### config.mk
export PLATFORM = ihp-sg13g2
export DESIGN_NAME = mem_access_seq
export DESIGN_NICKNAME = d
export VERILOG_FILES = /design/src/rtl/mem_seq_pkg.sv /design/src/rtl/mem_access_seq_prog_counter.sv /design/src/rtl/mem_access_seq.sv
export SDC_FILE = /design/constraint.sdc
export NUM_CORES = 1
export LEC_CHECK = 0
export BUFFER_PORTS_ARGS = -buffer_cell sg13g2_buf_2
export CAP_MARGIN = 20
export CORE_UTILIZATION = 35
export CTS_CLUSTER_DIAMETER = 50
export CTS_CLUSTER_SIZE = 8
export DETAILED_ROUTE_END_ITERATION = 7
export GPL_ROUTABILITY_DRIVEN = 0
export GPL_TIMING_DRIVEN = 0
export PLACE_DENSITY = 0.6
export SYNTH_ARGS = -nofsm -noshare
export SYNTH_HDL_FRONTEND = slang
export SYNTH_SLANG_ARGS = --single-unit
### constraint.sdc
create_clock -name clk -period 1.4 [get_ports clk]
set_input_delay 0.28 -clock clk [delete_from_list [all_inputs] [get_ports clk]]
set_output_delay 0.28 -clock clk [all_outputs]
set_load 0.01 [all_outputs]
### src/rtl/mem_seq_pkg.sv
`default_nettype none
// ============================================================================
//  Module      : mem_seq_pkg
//  Description : Shared encodings for the memory access sequencer: request
//                operation codes and sequencer state encodings.
//  Revision    : 1.0 - initial release
// ============================================================================
package mem_seq_pkg;

    // Default geometry of the byte-wide main memory path
    localparam int C_WIDTH      = 8;
    localparam int C_WIDTH_ADDR = 16;

    // Request operation codes presented by the core
    typedef enum logic [1:0] {
        OP_FETCH = 2'b00,
        OP_READ  = 2'b01,
        OP_WRITE = 2'b10,
        OP_NOP   = 2'b11
    } op_e;

    // Sequencer states
    typedef enum logic [1:0] {
        IDLE   = 2'd0,
        ACCESS = 2'd1,
        RESP   = 2'd2
    } state_e;

endpackage : mem_seq_pkg
`default_nettype wire

### src/rtl/mem_access_seq_prog_counter.sv
`default_nettype none
// ============================================================================
//  Module      : prog_counter
//  Description : Program counter with parallel load, increment and natural
//                wrap from all-ones to zero. Load beats increment.
//  Revision    : 1.0 - initial release
// ============================================================================
module prog_counter #(
    parameter int                    WIDTH_ADDR = 16,
    parameter logic [WIDTH_ADDR-1:0] RESET_PC   = '0
) (
    input  logic                  clk,
    input  logic                  rst_n,
    input  logic                  load,
    input  logic [WIDTH_ADDR-1:0] load_val,
    input  logic                  inc,
    output logic [WIDTH_ADDR-1:0] pc
);

    localparam logic [WIDTH_ADDR-1:0] C_ONE = {{(WIDTH_ADDR-1){1'b0}}, 1'b1};

    logic [WIDTH_ADDR-1:0] pc_q;
    logic [WIDTH_ADDR-1:0] pc_d;

    // Next PC: an explicit load overrides a fetch increment in the same cycle
    always_comb begin
        pc_d = pc_q;
        if (load) begin
            pc_d = load_val;
        end else if (inc) begin
            pc_d = pc_q + C_ONE;
        end
    end

    // PC register, asynchronously returned to the reset vector
    always_ff @(posedge clk or negedge rst_n) begin
        if (!rst_n) begin
            pc_q <= RESET_PC;
        end else begin
            pc_q <= pc_d;
        end
    end

    assign pc = pc_q;

endmodule : prog_counter
`default_nettype wire

### src/rtl/mem_access_seq.sv
`default_nettype none
// ============================================================================
//  Module      : mem_access_seq
//  Description : Upstream sequencer for the byte-wide main memory. Accepts
//                one fetch/read/write/nop request at a time, runs a single
//                ACCESS cycle against the memory, then holds the response
//                until the core consumes it.
//  Revision    : 1.0 - initial release
// ============================================================================
module mem_access_seq
    import mem_seq_pkg::*;
#(
    parameter int                    WIDTH      = 8,
    parameter int                    WIDTH_ADDR = 16,
    parameter logic [WIDTH_ADDR-1:0] RESET_PC   = '0
) (
    input  logic                  clk,
    input  logic                  rst_n,
    input  logic                  req_valid,
    output logic                  req_ready,
    input  logic [1:0]            req_op,
    input  logic [WIDTH_ADDR-1:0] req_addr,
    input  logic [WIDTH-1:0]      req_data,
    output logic                  rsp_valid,
    input  logic                  rsp_ready,
    output logic [WIDTH-1:0]      rsp_data,
    input  logic                  pc_load,
    input  logic [WIDTH_ADDR-1:0] pc_load_val,
    output logic [WIDTH_ADDR-1:0] pc,
    output logic [WIDTH_ADDR-1:0] mem_addr,
    output logic                  mem_bus_dir,
    output logic                  mem_load,
    output logic                  mem_assert_n,
    output logic [WIDTH-1:0]      mem_wdata,
    input  logic [WIDTH-1:0]      mem_rdata
);

    state_e                state_q,    state_d;
    op_e                   op_q,       op_d;
    logic [WIDTH_ADDR-1:0] addr_q,     addr_d;
    logic [WIDTH-1:0]      wdata_q,    wdata_d;
    logic [WIDTH-1:0]      rsp_data_q, rsp_data_d;

    logic                  w_req_ready;
    logic                  w_fetch_inc;
    logic [WIDTH_ADDR-1:0] w_pc;

    // A PC load in the same cycle blocks acceptance so a FETCH never latches a stale PC
    assign w_req_ready = (state_q == IDLE) && !pc_load;
    assign w_fetch_inc = (state_q == ACCESS) && (op_q == OP_FETCH);

    prog_counter #(
        .WIDTH_ADDR (WIDTH_ADDR),
        .RESET_PC   (RESET_PC)
    ) u_prog_counter (
        .clk      (clk),
        .rst_n    (rst_n),
        .load     (pc_load),
        .load_val (pc_load_val),
        .inc      (w_fetch_inc),
        .pc       (w_pc)
    );

    // Next-state and datapath capture: latch request at accept, capture result at end of ACCESS
    always_comb begin
        state_d    = state_q;
        op_d       = op_q;
        addr_d     = addr_q;
        wdata_d    = wdata_q;
        rsp_data_d = rsp_data_q;
        case (state_q)
            IDLE: begin
                if (req_valid && w_req_ready) begin
                    state_d = ACCESS;
                    op_d    = op_e'(req_op);
                    addr_d  = (op_e'(req_op) == OP_FETCH) ? w_pc : req_addr;
                    wdata_d = req_data;
                end
            end
            ACCESS: begin
                state_d = RESP;
                case (op_q)
                    OP_FETCH, OP_READ: rsp_data_d = mem_rdata;
                    OP_WRITE:          rsp_data_d = wdata_q;
                    default:           rsp_data_d = '0;
                endcase
            end
            RESP: begin
                if (rsp_ready) begin
                    state_d = IDLE;
                end
            end
            default: begin
                state_d = IDLE;
            end
        endcase
    end

    // State and datapath registers; reset abandons any in-flight access
    always_ff @(posedge clk or negedge rst_n) begin
        if (!rst_n) begin
            state_q    <= IDLE;
            op_q       <= OP_NOP;
            addr_q     <= '0;
            wdata_q    <= '0;
            rsp_data_q <= '0;
        end else begin
            state_q    <= state_d;
            op_q       <= op_d;
            addr_q     <= addr_d;
            wdata_q    <= wdata_d;
            rsp_data_q <= rsp_data_d;
        end
    end

    // Memory strobes decoded from registered state only, so request inputs can never glitch a write
    always_comb begin
        mem_bus_dir  = 1'b1;
        mem_load     = 1'b0;
        mem_assert_n = 1'b1;
        if (state_q == ACCESS) begin
            case (op_q)
                OP_FETCH, OP_READ: begin
                    mem_assert_n = 1'b0;
                end
                OP_WRITE: begin
                    mem_bus_dir = 1'b0;
                    mem_load    = 1'b1;
                end
                default: begin
                    mem_bus_dir  = 1'b1;
                end
            endcase
        end
    end

    assign req_ready = w_req_ready;
    assign rsp_valid = (state_q == RESP);
    assign rsp_data  = rsp_data_q;
    assign pc        = w_pc;
    assign mem_addr  = addr_q;
    assign mem_wdata = wdata_q;

endmodule : mem_access_seq
`default_nettype wire
==> run metrics, run 1 <==
max-fanout violation count=0; final WL=12.29 mm; fillers=813; # diodes=0; Metal3 WL=5.964 mm; max layer used=Metal5; total track usage=0.07276; Worst-Skew Late Latency=240 ps; RSZ-0062 raised after global routing=false; hold_sp=req_op[0]; Startpoint Class=flop; DRC violations left=0; Syn Area/Cell=16.68 um2; site row count=30; fin. max-slew vios=0; DP Area=0.005888 mm2; largest net degree at the start of global routing=9; H-Tree Depth=3; total chip power=3.954 mW; Pre-antenna DRT Iters=4; drt wl/cell=28.58 um; die height=151.3 um; CP max FO=8; CTS Hold Bufs=0; routed vias/inst=5.833; # setup viols final=0; Post-Syn Nets=339; R2R Setup Slk=160 ps; routed wl Metal4=207 um; vias in the first global route=2748; initial antenna violation count=0; sequential share of the synthesized area=0.5378; RR Endpoint=u_prog_counter.pc[6]$_DFFE_PN0P_; Peak Freq=780.7 MHz; die area=0.02290 mm2; TritonCTS clock tree=done; total global routing overflow=0; Worst EP required=1120 ps; Final Hold Viols=0; worst slew pin tran=269.2 ps; critical path class=reg -> out; Tcrit/Tclk final=0.9149; Final min period=1281 ps; min-delay worst type=in -> reg; status=finished, final reports clean; wire length on Metal2=6.114 mm; Detailed Place HPWL=10.03 mm; CP Data Arrival Time=1000 ps; synthesized instance count=284; total number of vias=2508; global-route wire length before repair=18.62 mm; worst-case clock buffer depth=2; Slew headroom=0.8926; nature of the critical path endpoint=primary output; synth warn=1; hold endpoint=op_q[0]$_DFFE_PN1P_; Power Dens Cells=651.6 mW/mm2; hold slack=191.2 ps; #FFs+latches synth=52; VDD IR max=7.210 mV; worst r2r src=state_q[0]$_DFFE_PN0P_; Worst Skew=5.760 ps; r2r worst-path depth=6; 1st-iter DRT viols=125; Max-Cap Viols=0; post-synth cell types=26; # port buffers=106; Routed Antenna Nets=0; clock transition at the registers of the reported paths=50 ps; nets@finish=483; root buf cell=buf_4; I/O pins=108; CTS Buf Count=9; Finished Cell Area=0.006067 mm2; Tap Cells=0; die width=151.3 um; mapped cell area=0.004737 mm2; core area=0.01312 mm2; Leak=467.8 nW; CTS Sinks=52; hold path cells=2; layout cell share with drive strength beyond 1=0.2977; area grow syn2layout=28.07%; initial core utilization=0.3611
[worst max-delay path by stage]
stage                                 from                  endpoint  slack, ps  depth (start not counted)
floorplan                          pc_load  mem_wdata[5]$_DFFE_PN0P_        320                          6
global placement                     rst_n   rsp_data[5]$_DFFE_PN0P_        200                          1
detailed placement                 pc_load  mem_wdata[7]$_DFFE_PN0P_        -90                          8
CTS                 state_q[0]$_DFFE_PN0P_               mem_bus_dir         20                          6
global route        state_q[0]$_DFFE_PN0P_               mem_bus_dir          2                          6
finish                 op_q[0]$_DFFE_PN1P_               mem_bus_dir        120                          6
[cell usage after synthesis]
cell type	count	area [um2]
nor4_1	3	32.66
buf_2	4	36.29
nand4_1	7	76.20
and2_1	1	9.072
nand2b_1	1	9.072
xor2_1	1	14.52
nor4_2	2	43.55
a21o_1	2	25.40
nor2b_1	21	190.5
mux2_1	9	163.3
nand2_1	33	239.5
nor3_1	12	108.9
nand3b_1	2	25.40
a21oi_1	26	235.9
o21ai_1	32	290.3
or2_1	1	9.072
inv_1	10	54.43
dfrbpq_1	52	2547
xnor2_1	8	116.1
buf_1	11	79.83
nor2_1	18	130.6
a22oi_1	11	119.3
nand3_1	12	108.9
or3_1	1	12.70
buf_4	3	43.55
or4_1	1	14.52
[sequential cells by signal, indices dropped and copies added (netlist names)]
| register | count |
|---|---|
| mem_addr | 16 |
| u_prog_counter.pc | 16 |
| mem_wdata | 8 |
| rsp_data | 8 |
| op_q | 2 |
| state_q | 2 |
[final cells by class]
cell class,instances,area [um2],area share
flip-flops and latches,52,2547,0.4199
clock buffers,9,130.6,0.02153
inverters,10,54.43,0.008971
multi-input cells,204,1980,0.3263
clock inverters,4,21.77,0.003589
repair buffers,133,1174,0.1935
plain buffers,18,159.7,0.02632
[power by group]
part	internal [mW]	switching, mW	total [mW]
sequential	2.42	0.156	2.57
combinational	0.390	0.420	0.810
clock	0.246	0.323	0.569
total	3.05	0.899	3.95
[what timing repair did]
item / CTS / global route
endpoints found under the setup margin: 1 / 7
gates cloned: 0 / 0
pin swaps: 0 / 1
setup buffers: 0 / 1
gates resized for setup: 1 / 5
[worst max-delay path: stages, from the launching register on]
cell	delay, ps
dfrbpq_1	220
inv_1	110
nor2_2	90
buf_4	140
and2_1	110
inv_1	30
buf_2	80
[cells in the final DEF, fill, tap and decap left out]
master | Yosys | routed
nand3_1 | 12 | 12
nor2_1 | 18 | 17
xor2_1 | 1 | 1
a21o_1 | 2 | 2
nor4_2 | 2 | 2
nand2_1 | 33 | 33
a22oi_1 | 11 | 11
or3_1 | 1 | 1
dfrbpq_1 | 52 | 52
mux2_1 | 9 | 9
or2_1 | 1 | 1
buf_4 | 3 | 14
nor2b_1 | 21 | 21
inv_1 | 10 | 14
a21oi_1 | 26 | 26
buf_2 | 4 | 111
nor3_1 | 12 | 12
nand3b_1 | 2 | 2
xnor2_1 | 8 | 8
and2_1 | 1 | 1
or4_1 | 1 | 1
nor2_2 | 0 | 1
nand2b_1 | 1 | 1
nand4_1 | 7 | 7
o21ai_1 | 32 | 32
nor4_1 | 3 | 3
buf_1 | 11 | 35
[routing by layer]
layer | vias up | track usage
Metal4 | 2 | 0.002957
Metal2 | 1158 | 0.1660
Metal1 | 1320 | -
Metal5 | - | 0
Metal3 | 28 | 0.1267
[cells by family (layout without fill, tap and decap cells)]
kind of cell / count (synthesis) / in the layout / share of synthesized area
AO/OA/AOI/OAI: 71 / 71 / 0.1416
XOR/XNOR: 9 / 9 / 0.02758
buffers and inverters: 28 / 174 / 0.04520
multiplexers: 9 / 9 / 0.03447
flip-flops: 52 / 52 / 0.5378
AND/OR/NAND/NOR: 115 / 115 / 0.2133
[metrics by stage]
step	setup WS (ps)	setup TNS (ps)	cells	utilization
floorplan	318.1	0	284	-
global placement	202.6	0	390	0.4344
detailed placement	-92.97	-954.9	416	0.4488
CTS	21.33	0	429	0.4606
global route	1.907	0	430	0.4625
finish	119.1	0	430	0.4625
Power figures use the tool's default switching activity.
==> run 2, diff against run 1 <==
--- a/config.mk
+++ b/config.mk
@@ -14,6 +14,7 @@
 export GPL_ROUTABILITY_DRIVEN = 0
 export GPL_TIMING_DRIVEN = 0
 export PLACE_DENSITY = 0.6
+export SETUP_SLACK_MARGIN = 0.2
 export SYNTH_ARGS = -nofsm -noshare
 export SYNTH_HDL_FRONTEND = slang
 export SYNTH_SLANG_ARGS = --single-unit
==> run 2 against run 1 <==
Cell count up 3.3%. Combinational power is 6.4% higher. Count of clock-buffer cells in the layout is the same. Flip-flop and latch count unchanged. Clock power hardly changed. Maximum frequency up 6.2%. Clock skew grew 0.66 ps. Design area increased by 3.6%. Total power rose by 1.4%. Register-to-register slack gained 30 ps. Critical path type is now reg -> reg. Largest cell class unchanged. Largest power group unchanged.
==> run metrics, run 2 (synthesis results as in run 1) <==
CP max stage delay=210 ps (about the same); Final min period=1207 ps (-74.22 ps); worst-case clock buffer depth=2 (unchanged); core area=0.01312 mm2 (unchanged); CP max FO=4 (-4); min-delay worst type=in -> reg; Tcrit/Tclk final=0.8619 (-0.05302); initial antenna violation count=0 (unchanged); final WL=12.64 mm (+2.9%); Worst Skew=6.422 ps (+0.6621 ps); status=finished, final reports clean; Pre-antenna DRT Iters=4 (unchanged); CTS Buf Count=9 (unchanged); largest net degree at the start of global routing=9 (unchanged); die width=151.3 um (unchanged); R2R Setup Slk=190 ps (+30 ps); max-fanout violation count=0 (unchanged); Tap Cells=0 (unchanged); Place WS=-92.97 ps (unchanged); # setup viols final=0 (unchanged); area of the multi-input gates=0.001990 mm2 (+0.55%); Worst EP required=1530 ps (+410 ps); Startpoint Class=flop; Peak Freq=828.7 MHz (+6.2%); fin worst setup slack=193.3 ps (+74.22 ps); crit path cell chain=nand3b_1 -> buf_1 -> buf_2 -> nor4_2 -> mux2_1 -> a21o_1; die height=151.3 um (unchanged); fillers=807 (-0.74%); vias in the first global route=2774 (+0.95%); total global routing overflow=0 (unchanged); fin. max-slew vios=0 (unchanged); fin util=0.4793 (+0.01674); Finished Cell Area=0.006287 mm2 (+3.6%); critical path's top delay family=simple AND/OR/NAND/NOR gates; # diodes=0 (unchanged); Final Hold Viols=0 (unchanged); sequential cell area=0.002555 mm2 (+0.28%); nature of the critical path endpoint=flop; total number of vias=2583 (+3.0%); Routed Antenna Nets=0 (unchanged); routed vias/inst=5.818 (-0.26%); H-Tree Depth=3 (unchanged); initial core utilization=0.3611 (unchanged); setup TNS=0 ps (unchanged); I/O pins=108 (unchanged); CTS Sinks=52 (unchanged); CP Data Arrival Time=1340 ps (+340 ps); drt wl/cell=28.47 um (-0.38%); total chip power=4.008 mW (+1.4%); most common cell after layout, fill and taps aside=buf_2; Critical path buffers and inverters=2 (-2); DP Area=0.005888 mm2 (unchanged); DRC violations left=0 (unchanged); nets@finish=497 (+2.9%); layout cell share with drive strength beyond 1=0.3221 (+0.02440); Worst-Skew Late Latency=240 ps (about the same); TritonCTS clock tree=done; # port buffers=106 (unchanged); Power Dens Cells=637.5 mW/mm2 (-2.2%); most frequent cells in the layout=116 x buf_2, 48 x dfrbpq_1, 41 x buf_1, 33 x nand2_1, 32 x o21ai_1; worst slew pin tran=249.2 ps (-20.05 ps); global-route wire length before repair=18.81 mm (+1.0%); clock transition at the registers of the reported paths=50 ps (about the same); site row count=30 (unchanged); die area=0.02290 mm2 (unchanged); RSZ-0062 raised after global routing=true; Detailed Place HPWL=10.03 mm (unchanged); Max-Cap Viols=0 (unchanged); CTS Hold Bufs=0 (unchanged); slowest CP cell=dfrbpq_2; hold slack=195.5 ps (+4.314 ps); placed insts=416 (unchanged); critical path class=reg -> reg; 1st-iter DRT viols=120 (-4.0%); root buf cell=buf_4; Slew headroom=0.9006 (+0.007996); area grow syn2layout=32.71%; Leak=457.2 nW (-2.3%); total track usage=0.07336 (+0.0005978); VDD IR max=8.314 mV (+15%); final std cells w/o fill=444 (+3.3%)
[run 2: cell count changes in the layout (fill, tap and decap cells not counted), moves of 2 or more]
| cell | previous run | this run |
|---|---|---|
| buf_2 | 111 | 116 |
| buf_1 | 35 | 41 |
| dfrbpq_2 | 0 | 4 |
| buf_4 | 14 | 12 |
| buf_8 | 0 | 4 |
| dfrbpq_1 | 52 | 48 |
[run 2: path summary, 6_finish.rpt]
kind	cells after the start	startpoint	endpoint
setup / recovery	6	state_q[1]$_DFFE_PN0P_	u_prog_counter.pc[9]$_DFFE_PN0P_
setup reg to reg	6	state_q[1]$_DFFE_PN0P_	u_prog_counter.pc[9]$_DFFE_PN0P_
hold reg to reg	2	mem_addr[1]$_DFFE_PN0P_	mem_addr[1]$_DFFE_PN0P_
min in group asynchronous	3	rst_n	rsp_data[4]$_DFFE_PN0P_
hold / removal	2	req_op[1]	op_q[1]$_DFFE_PN1P_
max in group asynchronous	5	rst_n	rsp_data[5]$_DFFE_PN0P_
[run 2: routing by layer]
metal,global-route usage,wire [um]
Metal4,0.002957,279
Metal3,0.1273,6039
Metal2,0.1680,6322
Metal5,0,0
[run 2: what timing repair did]
action / 4_1_cts / 5_1_grt
pin swaps: 4 / 4
setup buffers: 4 / 11
hold endpoints to repair: 0 / 0
endpoints found under the setup margin: 28 / 27
resized for setup: 15 / 12
[run 2: cell type report]
cell class                      instances  area share
Timing Repair Buffer                  147      0.2179
Clock inverter                          4    0.003463
Clock buffer                            9     0.02078
Inverter                               10    0.008947
Multi-Input combinational cell        204      0.3166
Sequential cell                        52      0.4063
Buffer                                 18     0.02597
[run 2: where the power goes]
| group | internal (mW) | switching [mW] |
|---|---|---|
| sequential | 2.42 | 0.157 |
| clock | 0.246 | 0.320 |
| combinational | 0.426 | 0.435 |
| total | 3.09 | 0.913 |
